**src/rtl/mem_burst_arbiter.sv**
```systemverilog
// mem_burst_arbiter: arbitrates whole-line requests from N ports onto one pmem port as BURST_LEN-beat bursts.
// Define MEM_ARB_RR_EN for round-robin arbitration; default build is fixed priority (port 0 highest).
module mem_burst_arbiter #(
  parameter int NUM_PORTS = 2,
  parameter int ADDR_W    = 32,
  parameter int BEAT_W    = 64,
  parameter int BURST_LEN = 4,
  localparam int LINE_W   = BEAT_W * BURST_LEN
) (
  input  logic                        clk,
  input  logic                        rst,
  input  logic [NUM_PORTS-1:0]        req_read,
  input  logic [NUM_PORTS-1:0]        req_write,
  input  logic [NUM_PORTS*ADDR_W-1:0] req_address,
  input  logic [NUM_PORTS*LINE_W-1:0] req_wdata,
  output logic [NUM_PORTS-1:0]        req_resp,
  output logic [LINE_W-1:0]           req_rdata,
  output logic                        pmem_read,
  output logic                        pmem_write,
  output logic [ADDR_W-1:0]           pmem_address,
  output logic [BEAT_W-1:0]           pmem_wdata,
  input  logic                        pmem_resp,
  input  logic [BEAT_W-1:0]           pmem_rdata
);
  localparam int PW = NUM_PORTS > 1 ? $clog2(NUM_PORTS) : 1;
  localparam int KW = BURST_LEN > 1 ? $clog2(BURST_LEN) : 1;
  localparam int OFF = $clog2(LINE_W / 8);
  localparam logic [ADDR_W-1:0] A_MASK = ~ADDR_W'((64'd1 << OFF) - 64'd1);
  typedef enum logic [1:0] {IDLE, RD_BURST, WR_BURST, DONE} state_t;
  state_t state;
  logic [KW-1:0] k;
  logic [PW-1:0] grant, win;
  logic [LINE_W-1:0] buf_line, sel_wdata, rd_shift;
  logic [ADDR_W-1:0] sel_addr;
  logic [NUM_PORTS-1:0] pending, grant_oh;
  logic found, sel_wr, last;
`ifdef MEM_ARB_RR_EN
  logic [PW-1:0] rr_ptr;
`endif
  assign pending = req_read | req_write;
  assign last = k == KW'(BURST_LEN - 1);
  // The line buffer is a shift register: reads shift beats in at the top, writes shift beats out at the bottom.
  assign rd_shift = LINE_W'({pmem_rdata, buf_line} >> BEAT_W);
  assign pmem_wdata = pmem_write ? buf_line[BEAT_W-1:0] : '0;
  always_comb begin
    int p;
    p = 0;
    found = 1'b0;
    win = '0;
    sel_wr = 1'b0;
    sel_addr = '0;
    sel_wdata = '0;
    for (int j = 0; j < NUM_PORTS; j++) begin
`ifdef MEM_ARB_RR_EN
      p = (int'(rr_ptr) + j) % NUM_PORTS;
`else
      p = j;
`endif
      if (!found && pending[p]) begin
        found = 1'b1;
        win = PW'(p);
        sel_wr = req_write[p];
        sel_addr = req_address[p*ADDR_W +: ADDR_W];
        sel_wdata = req_wdata[p*LINE_W +: LINE_W];
      end
    end
  end
  always_comb begin
    grant_oh = '0;
    grant_oh[grant] = 1'b1;
  end
  always_ff @(posedge clk or negedge rst) begin
    if (!rst) begin
      state <= IDLE;
      k <= '0;
      grant <= '0;
      buf_line <= '0;
      pmem_read <= 1'b0;
      pmem_write <= 1'b0;
      pmem_address <= '0;
      req_resp <= '0;
      req_rdata <= '0;
`ifdef MEM_ARB_RR_EN
      rr_ptr <= '0;
`endif
    end else begin
      case (state)
        IDLE: if (found) begin
          grant <= win;
          pmem_address <= sel_addr & A_MASK;
          buf_line <= sel_wdata;
          pmem_write <= sel_wr;
          pmem_read <= !sel_wr;
          state <= sel_wr ? WR_BURST : RD_BURST;
        end
        RD_BURST, WR_BURST: if (pmem_resp) begin
          buf_line <= state == RD_BURST ? rd_shift : buf_line >> BEAT_W;
          k <= last ? '0 : k + 1'b1;
          if (last) begin
            state <= DONE;
            pmem_read <= 1'b0;
            pmem_write <= 1'b0;
            req_resp <= grant_oh;
            if (state == RD_BURST) req_rdata <= rd_shift;
          end
        end
        DONE: begin
          req_resp <= '0;
          k <= '0;
          state <= IDLE;
`ifdef MEM_ARB_RR_EN
          rr_ptr <= int'(grant) == NUM_PORTS - 1 ? '0 : grant + 1'b1;
`endif
        end
        default: state <= IDLE;
      endcase
    end
  end
endmodule

```
**config.mk**
```make
export PLATFORM = ihp-sg13g2
export DESIGN_NAME = mem_burst_arbiter
export DESIGN_NICKNAME = d
export VERILOG_FILES = /design/src/rtl/mem_burst_arbiter.sv
export SDC_FILE = /design/constraint.sdc
export NUM_CORES = 1
export LEC_CHECK = 0
export BUFFER_PORTS_ARGS = -buffer_cell sg13g2_buf_4
export CAP_MARGIN = 10
export CORE_UTILIZATION = 42
export DETAILED_ROUTE_END_ITERATION = 10
export PLACE_DENSITY = 0.73
export SLEW_MARGIN = 10
export SYNTH_ARGS = -nofsm -noshare
export SYNTH_HDL_FRONTEND = slang
export SYNTH_SLANG_ARGS = --single-unit
```
**constraint.sdc**
```tcl
create_clock -name clk -period 1.4 [get_ports clk]
set_input_delay 0.14 -clock clk [delete_from_list [all_inputs] [get_ports clk]]
set_output_delay 0.14 -clock clk [all_outputs]
set_load 0.03 [all_outputs]
```
**ihp-sg13g2_excerpts/config.mk**
```make
# Excerpt of ihp-sg13g2/config.mk
# A value set with ?= is a default, which the design's own settings replace.
export DONT_USE_CELLS += \
sg13g2_lgcp_1 \
sg13g2_sighold \
sg13g2_slgcp_1 \
sg13g2_dfrbp_2
export CORE_MARGIN ?= 17.5
export PLACE_DENSITY ?= 0.65
export MIN_ROUTING_LAYER    ?= Metal2
export MAX_ROUTING_LAYER    ?= Metal5
```
**ihp-sg13g2_excerpts/tech.lef**
```lef
# Excerpt of ihp-sg13g2/lef/sg13g2_tech.lef
LAYER Metal1
  TYPE ROUTING ;
  DIRECTION HORIZONTAL ;
  PITCH 0.42 ;
  WIDTH 0.16 ;
END Metal1
LAYER Metal2
  TYPE ROUTING ;
  DIRECTION VERTICAL ;
  PITCH 0.48 ;
  WIDTH 0.20 ;
END Metal2
LAYER Metal3
  TYPE ROUTING ;
  DIRECTION HORIZONTAL ;
  PITCH 0.42 ;
  WIDTH 0.20 ;
END Metal3
LAYER Metal4
  TYPE ROUTING ;
  DIRECTION VERTICAL ;
  PITCH 0.48 ;
  WIDTH 0.20 ;
END Metal4
LAYER Metal5
  TYPE ROUTING ;
  DIRECTION HORIZONTAL ;
  PITCH 0.42 ;
  WIDTH 0.20 ;
END Metal5
# Excerpt of ihp-sg13g2/lef/sg13g2_stdcell.lef
SITE CoreSite
  CLASS CORE ;
  SIZE 0.48 BY 3.78 ;
END CoreSite
```
**ihp-sg13g2_excerpts/setRC.tcl**
```tcl
# Excerpt of ihp-sg13g2/setRC.tcl
# kohm/um and pF/um, for estimates until the routed wires are extracted.
set_layer_rc -layer Metal2 -resistance 2.53519E-03 -capacitance 1.69121E-04
set_layer_rc -layer Metal3 -resistance 1.54329E-03 -capacitance 1.82832E-04
set_layer_rc -layer Metal4 -resistance 6.31424E-04 -capacitance 1.66454E-04
set_layer_rc -layer Metal5 -resistance 6.84051E-04 -capacitance 8.57431E-05
set_wire_rc -signal -resistance 2.07259E-03 -capacitance 1.73072E-04
set_wire_rc -clock -resistance 2.48603E-03 -capacitance 1.44812E-04
```
**ihp-sg13g2_excerpts/cells.lib**
```liberty
/* Parts of the Liberty data used for synthesis and timing (excerpt, values as in the source).
   Cells: for some kinds of gate, the type with the most total area after synthesis of the first
   run. Some cells of the worst setup path after layout of the first run are included. Delay tables
   are given for some arcs of that path, cut to the rows and columns near its slews and loads. Where
   several tables fit an arc's edges, the slowest sets its delay; tables that set no delay on this
   path are left out. The other tables are samples, cut to their first index points. Everything else
   is left out. */
/* ihp-sg13g2/lib/sg13g2_stdcell_typ_1p20V_25C.lib */
library (sg13g2_stdcell_typ_1p20V_25C) {
  delay_model : table_lookup;
  capacitive_load_unit (1,pf);
  leakage_power_unit : "1pW";
  time_unit : "1ns";
  voltage_unit : "1V";
  input_threshold_pct_fall : 50;
  input_threshold_pct_rise : 50;
  nom_temperature : 25;
  nom_voltage : 1.2;
  output_threshold_pct_fall : 50;
  output_threshold_pct_rise : 50;
  slew_lower_threshold_pct_fall : 20;
  slew_lower_threshold_pct_rise : 20;
  slew_upper_threshold_pct_fall : 80;
  slew_upper_threshold_pct_rise : 80;
  operating_conditions (sg13g2_stdcell_typ_1p20V_25C) {
    process : 1;
    temperature : 25;
    voltage : 1.2;
  }
  lu_table_template (TIMING_DELAY_7x7ds1) {
    variable_1 : input_net_transition;
    variable_2 : total_output_net_capacitance;
  }
  power_lut_template (passive_POWER_7x1ds1) {
    variable_1 : input_transition_time;
  }
  cell (sg13g2_a22oi_1) {
    area : 10.8486;
    pin (Y) {
      direction : "output";
      function : "!((A1*A2)+(B1*B2))";
      timing () {
        related_pin : "A2";
        timing_sense : negative_unate;
        timing_type : combinational;
        when : "(A1 * B1)";
        cell_fall (TIMING_DELAY_7x7ds1) {
          index_1 ("0.0186, 0.0966");
          index_2 ("0.001, 0.0234");
          values ( \
            "0.0483823, 0.143352", \
            "0.0785711, 0.180684" \
          );
        }
      }
    }
    pin (A1) {
      direction : "input";
      capacitance : 0.00310361;
    }
    pin (A2) {
      direction : "input";
      capacitance : 0.00309569;
    }
    pin (B1) {
      direction : "input";
      capacitance : 0.00303787;
    }
    pin (B2) {
      direction : "input";
      capacitance : 0.00301539;
    }
  }
  cell (sg13g2_buf_2) {
    area : 9.072;
    pin (X) {
      direction : "output";
      function : "A";
      timing () {
        related_pin : "A";
        timing_sense : positive_unate;
        timing_type : combinational;
        cell_rise (TIMING_DELAY_7x7ds1) {
          index_1 ("0.0186, 0.0966, 0.174");
          index_2 ("0.001, 0.0468, 0.078");
          values ( \
            "0.0560683, 0.126202, 0.169967", \
            "0.0935084, 0.164723, 0.20844", \
            "0.117733, 0.190429, 0.234213" \
          );
        }
      }
    }
    pin (A) {
      direction : "input";
      capacitance : 0.00261926;
    }
  }
  cell (sg13g2_buf_4) {
    area : 14.5152;
    pin (X) {
      direction : "output";
      function : "A";
      timing () {
        related_pin : "A";
        timing_sense : positive_unate;
        timing_type : combinational;
        cell_rise (TIMING_DELAY_7x7ds1) {
          index_1 ("0.0186, 0.0966, 0.174");
          index_2 ("0.001, 0.0936");
          values ( \
            "0.0708627, 0.146472", \
            "0.112562, 0.189354", \
            "0.142069, 0.221334" \
          );
        }
      }
    }
    pin (A) {
      direction : "input";
      capacitance : 0.00370215;
    }
  }
  cell (sg13g2_dfrbpq_1) {
    area : 48.9888;
    cell_leakage_power : 510.516;
    pin (Q) {
      direction : "output";
      function : "IQ";
    }
    pin (CLK) {
      direction : "input";
      capacitance : 0.00276968;
      internal_power () {
        rise_power (passive_POWER_7x1ds1) {
          index_1 ("0.0186, 0.0966, 0.174");
          values ( \
            "0.0110468, 0.0106605, 0.0106869" \
          );
        }
      }
    }
    pin (D) {
      direction : "input";
      capacitance : 0.00141962;
    }
    pin (RESET_B) {
      direction : "input";
      capacitance : 0.00508666;
    }
    ff (IQ,IQN) {
      clear : "RESET_B'";
      clocked_on : "CLK";
      next_state : "D";
    }
  }
  cell (sg13g2_mux2_1) {
    area : 18.144;
    cell_leakage_power : 246.339;
    pin (X) {
      direction : "output";
      function : "(!S*A0)+(S*A1)";
    }
    pin (A0) {
      direction : "input";
      capacitance : 0.00278055;
    }
    pin (A1) {
      direction : "input";
      capacitance : 0.00288461;
    }
    pin (S) {
      direction : "input";
      capacitance : 0.00505031;
    }
  }
  cell (sg13g2_nor2_1) {
    area : 7.2576;
    cell_leakage_power : 82.9235;
    pin (Y) {
      direction : "output";
      function : "!(A+B)";
    }
    pin (A) {
      direction : "input";
      capacitance : 0.00304068;
    }
    pin (B) {
      direction : "input";
      capacitance : 0.00291906;
    }
  }
  cell (sg13g2_o21ai_1) {
    area : 9.072;
    pin (Y) {
      direction : "output";
      function : "!((A1+A2)*B1)";
      timing () {
        related_pin : "A2";
        timing_sense : negative_unate;
        timing_type : combinational;
        cell_rise (TIMING_DELAY_7x7ds1) {
          index_1 ("0.0186, 0.0966");
          index_2 ("0.001, 0.0234");
          values ( \
            "0.0584838, 0.216364", \
            "0.0878974, 0.251992" \
          );
        }
      }
    }
    pin (A1) {
      direction : "input";
      capacitance : 0.00337155;
    }
    pin (A2) {
      direction : "input";
      capacitance : 0.0033406;
    }
    pin (B1) {
      direction : "input";
      capacitance : 0.00320963;
    }
  }
  cell (sg13g2_or2_1) {
    area : 9.072;
    pin (X) {
      direction : "output";
      function : "(A+B)";
      timing () {
        related_pin : "A";
        timing_sense : positive_unate;
        timing_type : combinational;
        cell_rise (TIMING_DELAY_7x7ds1) {
          index_1 ("0.0186, 0.0966, 0.174");
          index_2 ("0.001, 0.0234");
          values ( \
            "0.0563667, 0.122341", \
            "0.0935304, 0.160028", \
            "0.117497, 0.184864" \
          );
        }
      }
    }
    pin (A) {
      direction : "input";
      capacitance : 0.00246875;
    }
    pin (B) {
      direction : "input";
      capacitance : 0.00229712;
    }
  }
}
```
After elaboration in Yosys (flattened, before gate mapping):

Index checks and enable logic that the tools add are counted.

* register bits after elaboration: 548
* output and inout port bits: 356
* word-level logic and storage cells: 68

* equality and inequality tests: 7
* $lt $le $gt $ge: 2
* reductions and logical operators: 15
* mux-type cells: 33
* $add $sub $neg: 1
* bitwise gates (word level): 1

Operators with widths (count)
* 2-to-1 mux 256 bit: 5
* case mux 256 bit (2 select lines): 1
* 2-to-1 mux 32 bit: 2
* 2-to-1 mux 64 bit: 1
* 2-to-1 mux 2 bit: 8
* 2-to-1 mux 1 bit: 10
* AND reduction 3 bit: 3
* case mux 2 bit (2 select lines): 2
* AND reduction 4 bit: 2
* == test 2 bit, second input constant: 3
* != test 2 bit, second input constant: 3
* case mux 2 bit (3 select lines): 1
* case mux 1 bit (2 select lines): 2
* AND reduction 2 bit: 2
* nonzero test 2 bit: 2
* adder 2 x 1 -> 2 bit, second input constant: 1
* == test 2 x 1 -> 1 bit, second input constant: 1
* logical AND 1 bit: 2
* logical NOT 1 bit: 2
* logical NOT 2 bit: 1
* less-than comparator 1 x 2 -> 1 bit, second input constant: 1
* OR 2 bit: 1
* OR reduction 2 bit: 1
* demux 1 bit (select 1 bit): 1
* greater-or-equal comparator 1 bit, second input constant: 1

Longest topological paths before layout:

Gate-level depths: netlist of the first run.

* depth in word-level cells: 8
* gate-level depth with buffers: 8
* mapped depth without buffers: 4

Worst setup path before layout of the first run:

OpenSTA, ideal clock, no wires.

* path kind: flip-flop to flip-flop
* start: reg state[0]
* end: reg buf_line[10]
* stages on the path, launching flop included: 9
* slack: 0.313 ns
* arrival: 0.953 ns
* clock period less this slack: 1.087 ns
* cell sequence: dfrbpq_1 -> buf_16 -> xor2_1 -> a22oi_1 -> buf_8 -> buf_16 -> buf_8 -> nor2b_1 -> nor4_2

* cells in the longest elaborated chain, start to end: 4

Ends and longest elaborated chain
* start, declared: line 30 `state_t state;`
* start signal, assigned: line 94 `state <= sel_wr ? WR_BURST : RD_BURST;`
* == test 2 x 1 -> 1 bit / == test 2 bit (equally long branches): line 87 `case (state)`
* OR reduction 2 bit: line 87
* != test 2 bit (no line) / nonzero test 2 bit (equally long branches)
* AND reduction 3 bit (no line)
* end signal, assigned: line 91 `buf_line <= sel_wdata;`
* end signal, assigned: line 97 `buf_line <= state == RD_BURST ? rd_shift : buf_line >> BEAT_W;`
* end, declared: line 33 `logic [LINE_W-1:0] buf_line, sel_wdata, rd_shift;`

Parallel ways exist; a longest one is shown, timed or not.
A chain may end at the register's enable or synchronous reset.

Final worst setup path of the first run:

* start: in req_read[0]
* end: reg pmem_address[18]

* cells in the longest elaborated chain, start to end: 6

Ends and longest elaborated chain
* start, declared: line 12 `input logic [NUM_PORTS-1:0] req_read,`
* OR 2 bit (*): line 40 `assign pending = req_read | req_write;`
* 2-to-1 mux 1 bit: line 59 `if (!found && pending[p]) begin`
* logical NOT 1 bit: line 59
* logical AND 1 bit: line 59
* 2-to-1 mux 1 bit: line 59
* AND reduction 2 bit (no line)
* end signal, assigned: line 90 `pmem_address <= sel_addr & A_MASK;`
* end, declared: line 20 `output logic [ADDR_W-1:0] pmem_address,`

Mark *: on every way between the ends. The rest lies on a longest branch, timed or not.

Use of the excerpt's cells after synthesis of the first run:

Instances and area
* dfrbpq_1: count 548, area 26845.9 µm²
* mux2_1: count 256, area 4644.9 µm²
* nor2_1: count 580, area 4209.4 µm²
* a22oi_1: count 93, area 1008.9 µm²
* buf_4: count 59, area 856.4 µm²
* buf_2: count 48, area 435.5 µm²
* o21ai_1: count 28, area 254.0 µm²
* or2_1: count 4, area 36.3 µm²
* other types (21): count 782, area 9854.0 µm²
* all cells: count 2398, area 48145.2 µm²

Cell delays on the worst setup path of the routed design of the first run:

Loads are pin plus wire capacitance. Wire resistance can move a delay away from a plain table lookup.

* path kind: input port to flip-flop
* input arrival: 0.1400 ns

Arcs
* buf_4: pins A -> X, edges rise -> rise, input wire delay 0.0004 ns, slew at the input 0.0008 ns, fanout 4, load capacitance 0.0154 pF, cell delay 0.0731 ns
* or2_1: pins A -> X, edges rise -> rise, input wire delay 0.0001 ns, slew at the input 0.0313 ns, fanout 4, load capacitance 0.0157 pF, cell delay 0.1058 ns
* buf_1: pins A -> X, edges rise -> rise, input wire delay 0.0002 ns, slew at the input 0.0720 ns, fanout 8, load capacitance 0.0422 pF, cell delay 0.1903 ns
* buf_1: pins A -> X, edges rise -> rise, input wire delay 0.0012 ns, slew at the input 0.1768 ns, fanout 8, load capacitance 0.0380 pF, cell delay 0.2118 ns
* buf_2: pins A -> X, edges rise -> rise, input wire delay 0.0006 ns, slew at the input 0.1606 ns, fanout 8, load capacitance 0.0397 pF, cell delay 0.1743 ns
* a22oi_1: pins A2 -> Y, edges rise -> fall, input wire delay 0.0008 ns, slew at the input 0.0919 ns, fanout 1, load capacitance 0.0036 pF, cell delay 0.0883 ns
* dlygate4sd3_1: pins A -> X, edges fall -> fall, input wire delay 0.0000 ns, slew at the input 0.0644 ns, fanout 1, load capacitance 0.0107 pF, cell delay 0.4179 ns
* o21ai_1: pins A2 -> Y, edges fall -> rise, input wire delay 0.0002 ns, slew at the input 0.0595 ns, fanout 1, load capacitance 0.0108 pF, cell delay 0.1445 ns

* arrival: 1.5496 ns
* required time: 1.5783 ns
* slack: 0.0287 ns

==> results of run 1 <==
power by group through the flow:
stage          clock network (W)  logic, W  registers, W
2_1_floorplan                  0    0.0128        0.0353
3_3_place_gp                   0    0.0246        0.0337
3_5_place_dp                   0    0.0249        0.0338
4_1_cts                   0.0150    0.0260        0.0337
5_1_grt                   0.0157    0.0287        0.0345
6_report                  0.0152    0.0271        0.0340
synth_stat cells:
cell      instances  area share
buf_2            48      0.0090
mux2_1          256       0.096
nor2b_1         193       0.036
a21oi_1           7      0.0013
xor2_1            1     0.00030
a21o_1            2     0.00053
nand2_2           1     0.00023
nor4_2          180       0.081
nand3_1          68       0.013
buf_8            45       0.022
nor3_1            1     0.00019
nor4_1           12      0.0027
buf_16            3      0.0028
inv_1             4     0.00045
o21ai_1          28      0.0053
buf_1            23      0.0035
dfrbpq_1        548        0.56
a221oi_1          3     0.00090
nand2b_1          2     0.00038
nor2_1          580       0.087
tielo             1     0.00015
nand2_1         163       0.025
buf_4            59       0.018
and2_1           69       0.013
a22oi_1          93       0.021
nor2_2            2     0.00045
and3_1            1     0.00026
or4_1             1     0.00030
or2_1             4     0.00075
final cells by class:
type	count	area [sq um]
Multi-Input combinational cell	1667	18600
Clock buffer	97	4400
Inverter	4	21.8
Fill cell	4641	36300
Clock inverter	1	10.9
Sequential cell	548	26900
Timing Repair Buffer	1946	27400
Tie cell	5	36.3
per-stage QoR:
| step | std cells | TNS [ns] | util |
|---|---|---|---|
| after CTS | 4227 | 0 | 0.674 |
| final | 4268 | 0 | 0.680 |
| after global placement | 3620 | -0.170 | 0.562 |
| after detailed placement | 3623 | -0.388 | 0.562 |
| after global routing | 4268 | -0.320 | 0.680 |
| after floorplan | 2402 | 0 | - |
what timing repair did:
item | 4_1_cts | 5_1_grt
setup buffers | 1 | 4
endpoints found under the setup margin | 26 | 199
hold endpoints to repair | 324 | 34
pin swaps | 1 | 5
resized for setup | 4 | 22
hold buffers | 505 | 37
sequential cells by signal, summed over array words and instances (netlist names):
name / flops
buf_line: 256
req_rdata: 256
pmem_read: 1
req_resp: 2
pmem_write: 1
pmem_address: 27
state: 2
grant: 1
k: 2
logic make-up (layout without fill, tap and decap cells):
logic type	after synthesis	after routing
AO/OA/AOI/OAI	133	133
XOR/XNOR	1	1
buffers and inverters	182	2048
flip-flops	548	548
multiplexers	256	256
other	1	5
AND/OR/NAND/NOR	1277	1277
cell usage in the layout (no fill, tap or decap), types with 87 or more instances in the layout:
cell	instances
a22oi_1	93
buf_1	244
buf_16	99
buf_2	87
buf_4	1035
dfrbpq_1	545
dlygate4sd3_1	542
mux2_1	256
nand2_1	163
nor2_1	579
nor2b_1	191
nor4_2	181
metal layers:
layer / vias up / track usage
Metal1: 12400 / -
Metal2: 13300 / 0.387
Metal3: 1464 / 0.234
Metal4: 28 / 0.0146
Metal5: - / 0.000639
worst max-delay path: cells and delay by family:
| family | cells | cell delay [ns] |
|---|---|---|
| buffers and inverters | 5 | 1.06 |
| AOI/OAI and AO/OA | 2 | 0.23 |
| and+or+nand+nor | 1 | 0.11 |
path summary, 6_finish.rpt:
check | start | slack [ns] | depth (start not counted) | end
min in group asynchronous | rst | 0.19 | 2 | req_rdata[180]
worst max-delay path | req_read[0] | 0.03 | 8 | pmem_address[18]
max in group asynchronous | rst | 0.46 | 5 | req_rdata[213]
worst min-delay path | req_address[53] | 0.04 | 3 | pmem_address[21]
worst max register to register | state[1] | 0.06 | 8 | buf_line[188]
worst min register to register | pmem_address[30] | 0.28 | 2 | pmem_address[30]
==> impl_metrics.tcl, run 1 <==
set metrics [dict create \
    status "finished, violations left" \
    violations "max-fanout violations" \
    dieArea_sq_um 140000 \
    start_util 0.424 \
    cts_max_path_buffers 3 \
    postLayoutSetupSlackWorst_ns 0.0287 \
    highest_layer "Metal5" \
    antenna_found_initial 0 \
    track_usage 0.155 \
    p_per_area_nw_per_um2 986 \
    clkLatencyLatePin_ns 0.34 \
    cp_slowest_cell "dlygate4sd3_1" \
    wl_metal3_microns 73600 \
    postRouteAntennaNets 0 \
    hold_class "in2reg" \
    post-dp-hpwl_microns 127000 \
    yosysWarnings 1 \
    setup_viol 0 \
    die_w_microns 374 \
    critPathKind "in2reg" \
    post_dp_cell_area_sq_um 63900 \
    grt_max_degree 17 \
    drv_fanout 1 \
    yosysUniqueCellTypes 29 \
    min_period_ns 1.37 \
    worstSetupStartpointType "primary input" \
    avgViaCountPerCell 6.37 \
    cpPeakStageDelay_ns 0.42 \
    wl_metal4_microns 13500 \
    combPwrFrac 0.356 \
    drv_slew 0 \
    rows 89 \
    synth-xor-area-share 0.000301 \
    drive_above_1_share 0.340 \
    preCtsSetupSlack_ns -0.0454 \
    maxCapViolations 0 \
    antenna_cells 0 \
    core_sq_um 114000 \
    rsz0062_at_grt "true" \
    crit_top_cell "buf_1" \
    power.switching_w 0.0225 \
    n_tap_cell 0 \
    cts_sinks 548 \
    tightest_slew_ns 0.304 \
    cellLeakagePower_nw 3200 \
    p_sw_frac 0.294 \
    p_int_w 0.0538 \
    wl_metal2_microns 89500 \
    globalplace.congestion 0.642 \
    synth_compound_area_frac 0.0290 \
    whs_ns 0.0425 \
    drt-total-wl_microns 177000 \
    layout.nets 4905 \
    fp.dieH_microns 374 \
    syn_inst 2398 \
    clockPowerShare 0.199 \
    seqPwrFrac 0.445 \
    first_pass_iters 5 \
    syn_area_sq_um 48100 \
    ys_seq_area_frac 0.558 \
    cts_tree "done" \
    slew_headroom 0.879 \
    synth-seq-cells 548 \
    ir_drop_uv 23800 \
    htreeDepth 4 \
    yosys.area_share.simple 0.261 \
    drt_iter0_markers 2400 \
    power_w 0.0763 \
    period_share 0.980 \
    synthMuxAreaShare 0.0965 \
    drc 0 \
    vias 27200 \
    setup.worst_path.end_class "register" \
    synth_comb_area_leader "simple AND/OR/NAND/NOR gates" \
    grt_pass1_wl_microns 240000 \
    max_freq_ghz 0.729 \
    wire_per_inst_microns 41.5 \
    arrival_ns 1.55 \
    numPortBuffers 987 \
    crit_chain "buf_4 -> or2_1 -> buf_1 -> buf_1 -> buf_2 -> a22oi_1 -> dlygate4sd3_1 -> o21ai_1" \
    cp.required_ns 1.58 \
    crit_fanout 8 \
    grt_pass1_vias 27100 \
    clk_transition_reported_paths_ns 0.02 \
    cts_root_buf "buf_16" \
    globalRouteOverflowTotal 0 \
    area_delta_synth_final_pct 60.6 \
    finClkSkew_ns 0.0113 \
    cts_buffers 86 \
    num_io_pins 1003 \
    finalHoldViolCount 0 \
    fin_area_sq_um 77300 \
    syn_area_per_cell_sq_um 20.1 \
]
No activity file was read; power rests on OpenSTA's default activity.
==> inputs of run 2 (changes only) <==
Settings changed: CORE_ASPECT_RATIO set to 0.7.
==> run 2 against run 1 <==
The flow still finishes with violations (max-fanout violations). Global-route usage fell by 0.26 points. First-iteration DRC count fell by 34%. Register-to-register slack got worse by 0.02 ns. Critical endpoint is now pmem_address[25].
==> impl_metrics.tcl, run 2 (same netlist as run 1, synthesis figures left out) <==
set metrics [dict create \
    combPwrFrac 0.351 \
    grt_pass1_wl_microns 239000 \
    dieArea_sq_um 140000 \
    wire_per_inst_microns 40.4 \
    rsz0062_at_grt "true" \
    die_w_microns 440 \
    setup_viol 0 \
    core_sq_um 113000 \
    violations "max-fanout violations" \
    mostFrequentLayoutCell "buf_4" \
    htreeDepth 4 \
    min_period_ns 1.37 \
    status "finished, violations left" \
    numPortBuffers 987 \
    slew_headroom 0.873 \
    clk_transition_reported_paths_ns 0.02 \
    wl_metal3_microns 71400 \
    cp.required_ns 1.59 \
    cpPeakStageDelay_ns 0.43 \
    drv_fanout 1 \
    period_share 0.980 \
    power_w 0.0758 \
    fp.dieH_microns 318 \
    crit_fanout 8 \
    cellLeakagePower_nw 3180 \
    preCtsSetupSlack_ns -0.115 \
    drt-total-wl_microns 171000 \
    seqPwrFrac 0.449 \
    clkLatencyLatePin_ns 0.33 \
    wl_metal2_microns 90400 \
    first_pass_iters 5 \
    rows 74 \
    arrival_ns 1.56 \
    cts_sinks 548 \
    p_int_w 0.0537 \
    postLayoutSetupSlackWorst_ns 0.0278 \
    globalRouteOverflowTotal 0 \
    setup.worst_path.end_class "register" \
    max_freq_ghz 0.729 \
    p_per_area_nw_per_um2 987 \
    track_usage 0.153 \
    p_sw_frac 0.291 \
    drv_slew 0 \
    cts_buffers 86 \
    power.switching_w 0.0221 \
    crit_chain "buf_4 -> or2_1 -> buf_2 -> buf_2 -> buf_1 -> a22oi_1 -> dlygate4sd3_1 -> o21ai_1" \
    layout_common_cells "buf_4 (1028), nor2_1 (578), dfrbpq_1 (545), dlygate4sd3_1 (509), mux2_1 (256)" \
    tightest_slew_ns 0.319 \
    num_io_pins 1003 \
    drive_above_1_share 0.342 \
    maxCapViolations 0 \
    ir_drop_uv 27400 \
    fillCellCount 4633 \
    start_util 0.426 \
    globalplace.congestion 0.615 \
    reg.largest.list "buf_line (256), req_rdata (256), pmem_address (27)" \
    wl_metal4_microns 9350 \
    hold_class "in2reg" \
    postRouteAntennaNets 0 \
    grt_pass1_vias 27300 \
    finalHoldViolCount 0 \
    grt_max_degree 17 \
    clockPowerShare 0.200 \
    crit_top_cell "buf_2" \
    avgViaCountPerCell 6.17 \
    cp_slowest_cell "dlygate4sd3_1" \
    critPathKind "in2reg" \
    antenna_found_initial 1 \
    drc 0 \
    worstSetupStartpointType "primary input" \
    finClkSkew_ns 0.0129 \
    n_tap_cell 0 \
    drt_iter0_markers 1581 \
    cts_tree "done" \
    cts_max_path_buffers 3 \
    cts_root_buf "buf_16" \
    layout.nets 4879 \
    post-dp-hpwl_microns 128000 \
    vias 26200 \
    area_delta_synth_final_pct 59.4 \
]
-- run 2: cell count changes in the layout (fill, tap and decap cells not counted), moves of 2 or more --
cell and change:
buf_8 +2, buf_2 +9, dlygate4sd3_1 -33, buf_1 +5, buf_4 -7, buf_16 -2
-- run 2: area by class of cell --
cell class	count	area, sq um	area share
sequential	548	26900	0.350
clock inverter	1	10.9	0.000142
clock buffer	97	4400	0.0573
antenna	1	5.44	0.0000709
timing repair buffer	1920	26800	0.349
tie	5	36.3	0.000473
inverter	4	21.8	0.000284
multi-input combinational	1667	18600	0.243
-- run 2: final timing paths --
check / from / to / slack [ns] / depth (start not counted)
worst max-delay path: req_read[0] / pmem_address[25] / 0.03 / 8
worst max register to register: state[0] / buf_line[10] / 0.04 / 8
worst min-delay path: req_wdata[370] / buf_line[114] / 0.05 / 3
max in group asynchronous: rst / req_rdata[17] / 0.60 / 5
min in group asynchronous: rst / req_rdata[79] / 0.22 / 2
worst min register to register: pmem_address[18] / pmem_address[18] / 0.29 / 2
-- run 2: power groups by stage --
stage | sequential, W | clock [W] | combinational [W]
after CTS | 0.0338 | 0.0150 | 0.0259
after global routing | 0.0345 | 0.0157 | 0.0282
after floorplan | 0.0353 | 0 | 0.0128
final | 0.0340 | 0.0152 | 0.0266
after global placement | 0.0338 | 0 | 0.0244
after detailed placement | 0.0339 | 0 | 0.0248
-- run 2: per-layer routing --
metal,track usage,vias to the layer above,share of wire
Metal1,-,12300,-
Metal2,0.384,12900,0.53
Metal3,0.232,1022,0.42
Metal4,0.0117,18,0.055
Metal5,0,-,0.00097
-- run 2: per-stage QoR --
stage	utilization	cell area, sq um	hold slack [ns]	std cells	TNS [ns]
6_report	0.679	76800	0.0470	4243	0
5_1_grt	0.679	76800	-0.00535	4243	-0.0253
4_1_cts	0.677	76500	0.000102	4227	0
3_5_place_dp	0.565	63900	0.279	3623	-2.89
3_3_place_gp	0.565	63800	0.275	3620	-1.17
2_1_floorplan	-	48200	0.237	2402	0
-- run 2: repair_timing --
item                       CTS  global route
setup endpoints to repair  117           325
pin swaps                    3             4
hold endpoints to repair   327             7
gates resized for setup      5            26
setup buffers                4             8
hold buffers               502             7
-- run 2: worst max-delay path: cells and delay by family --
family          cells  cell delay (ns)
buf+inv             5             1.04
simple gates        1             0.12
compound gates      2             0.26
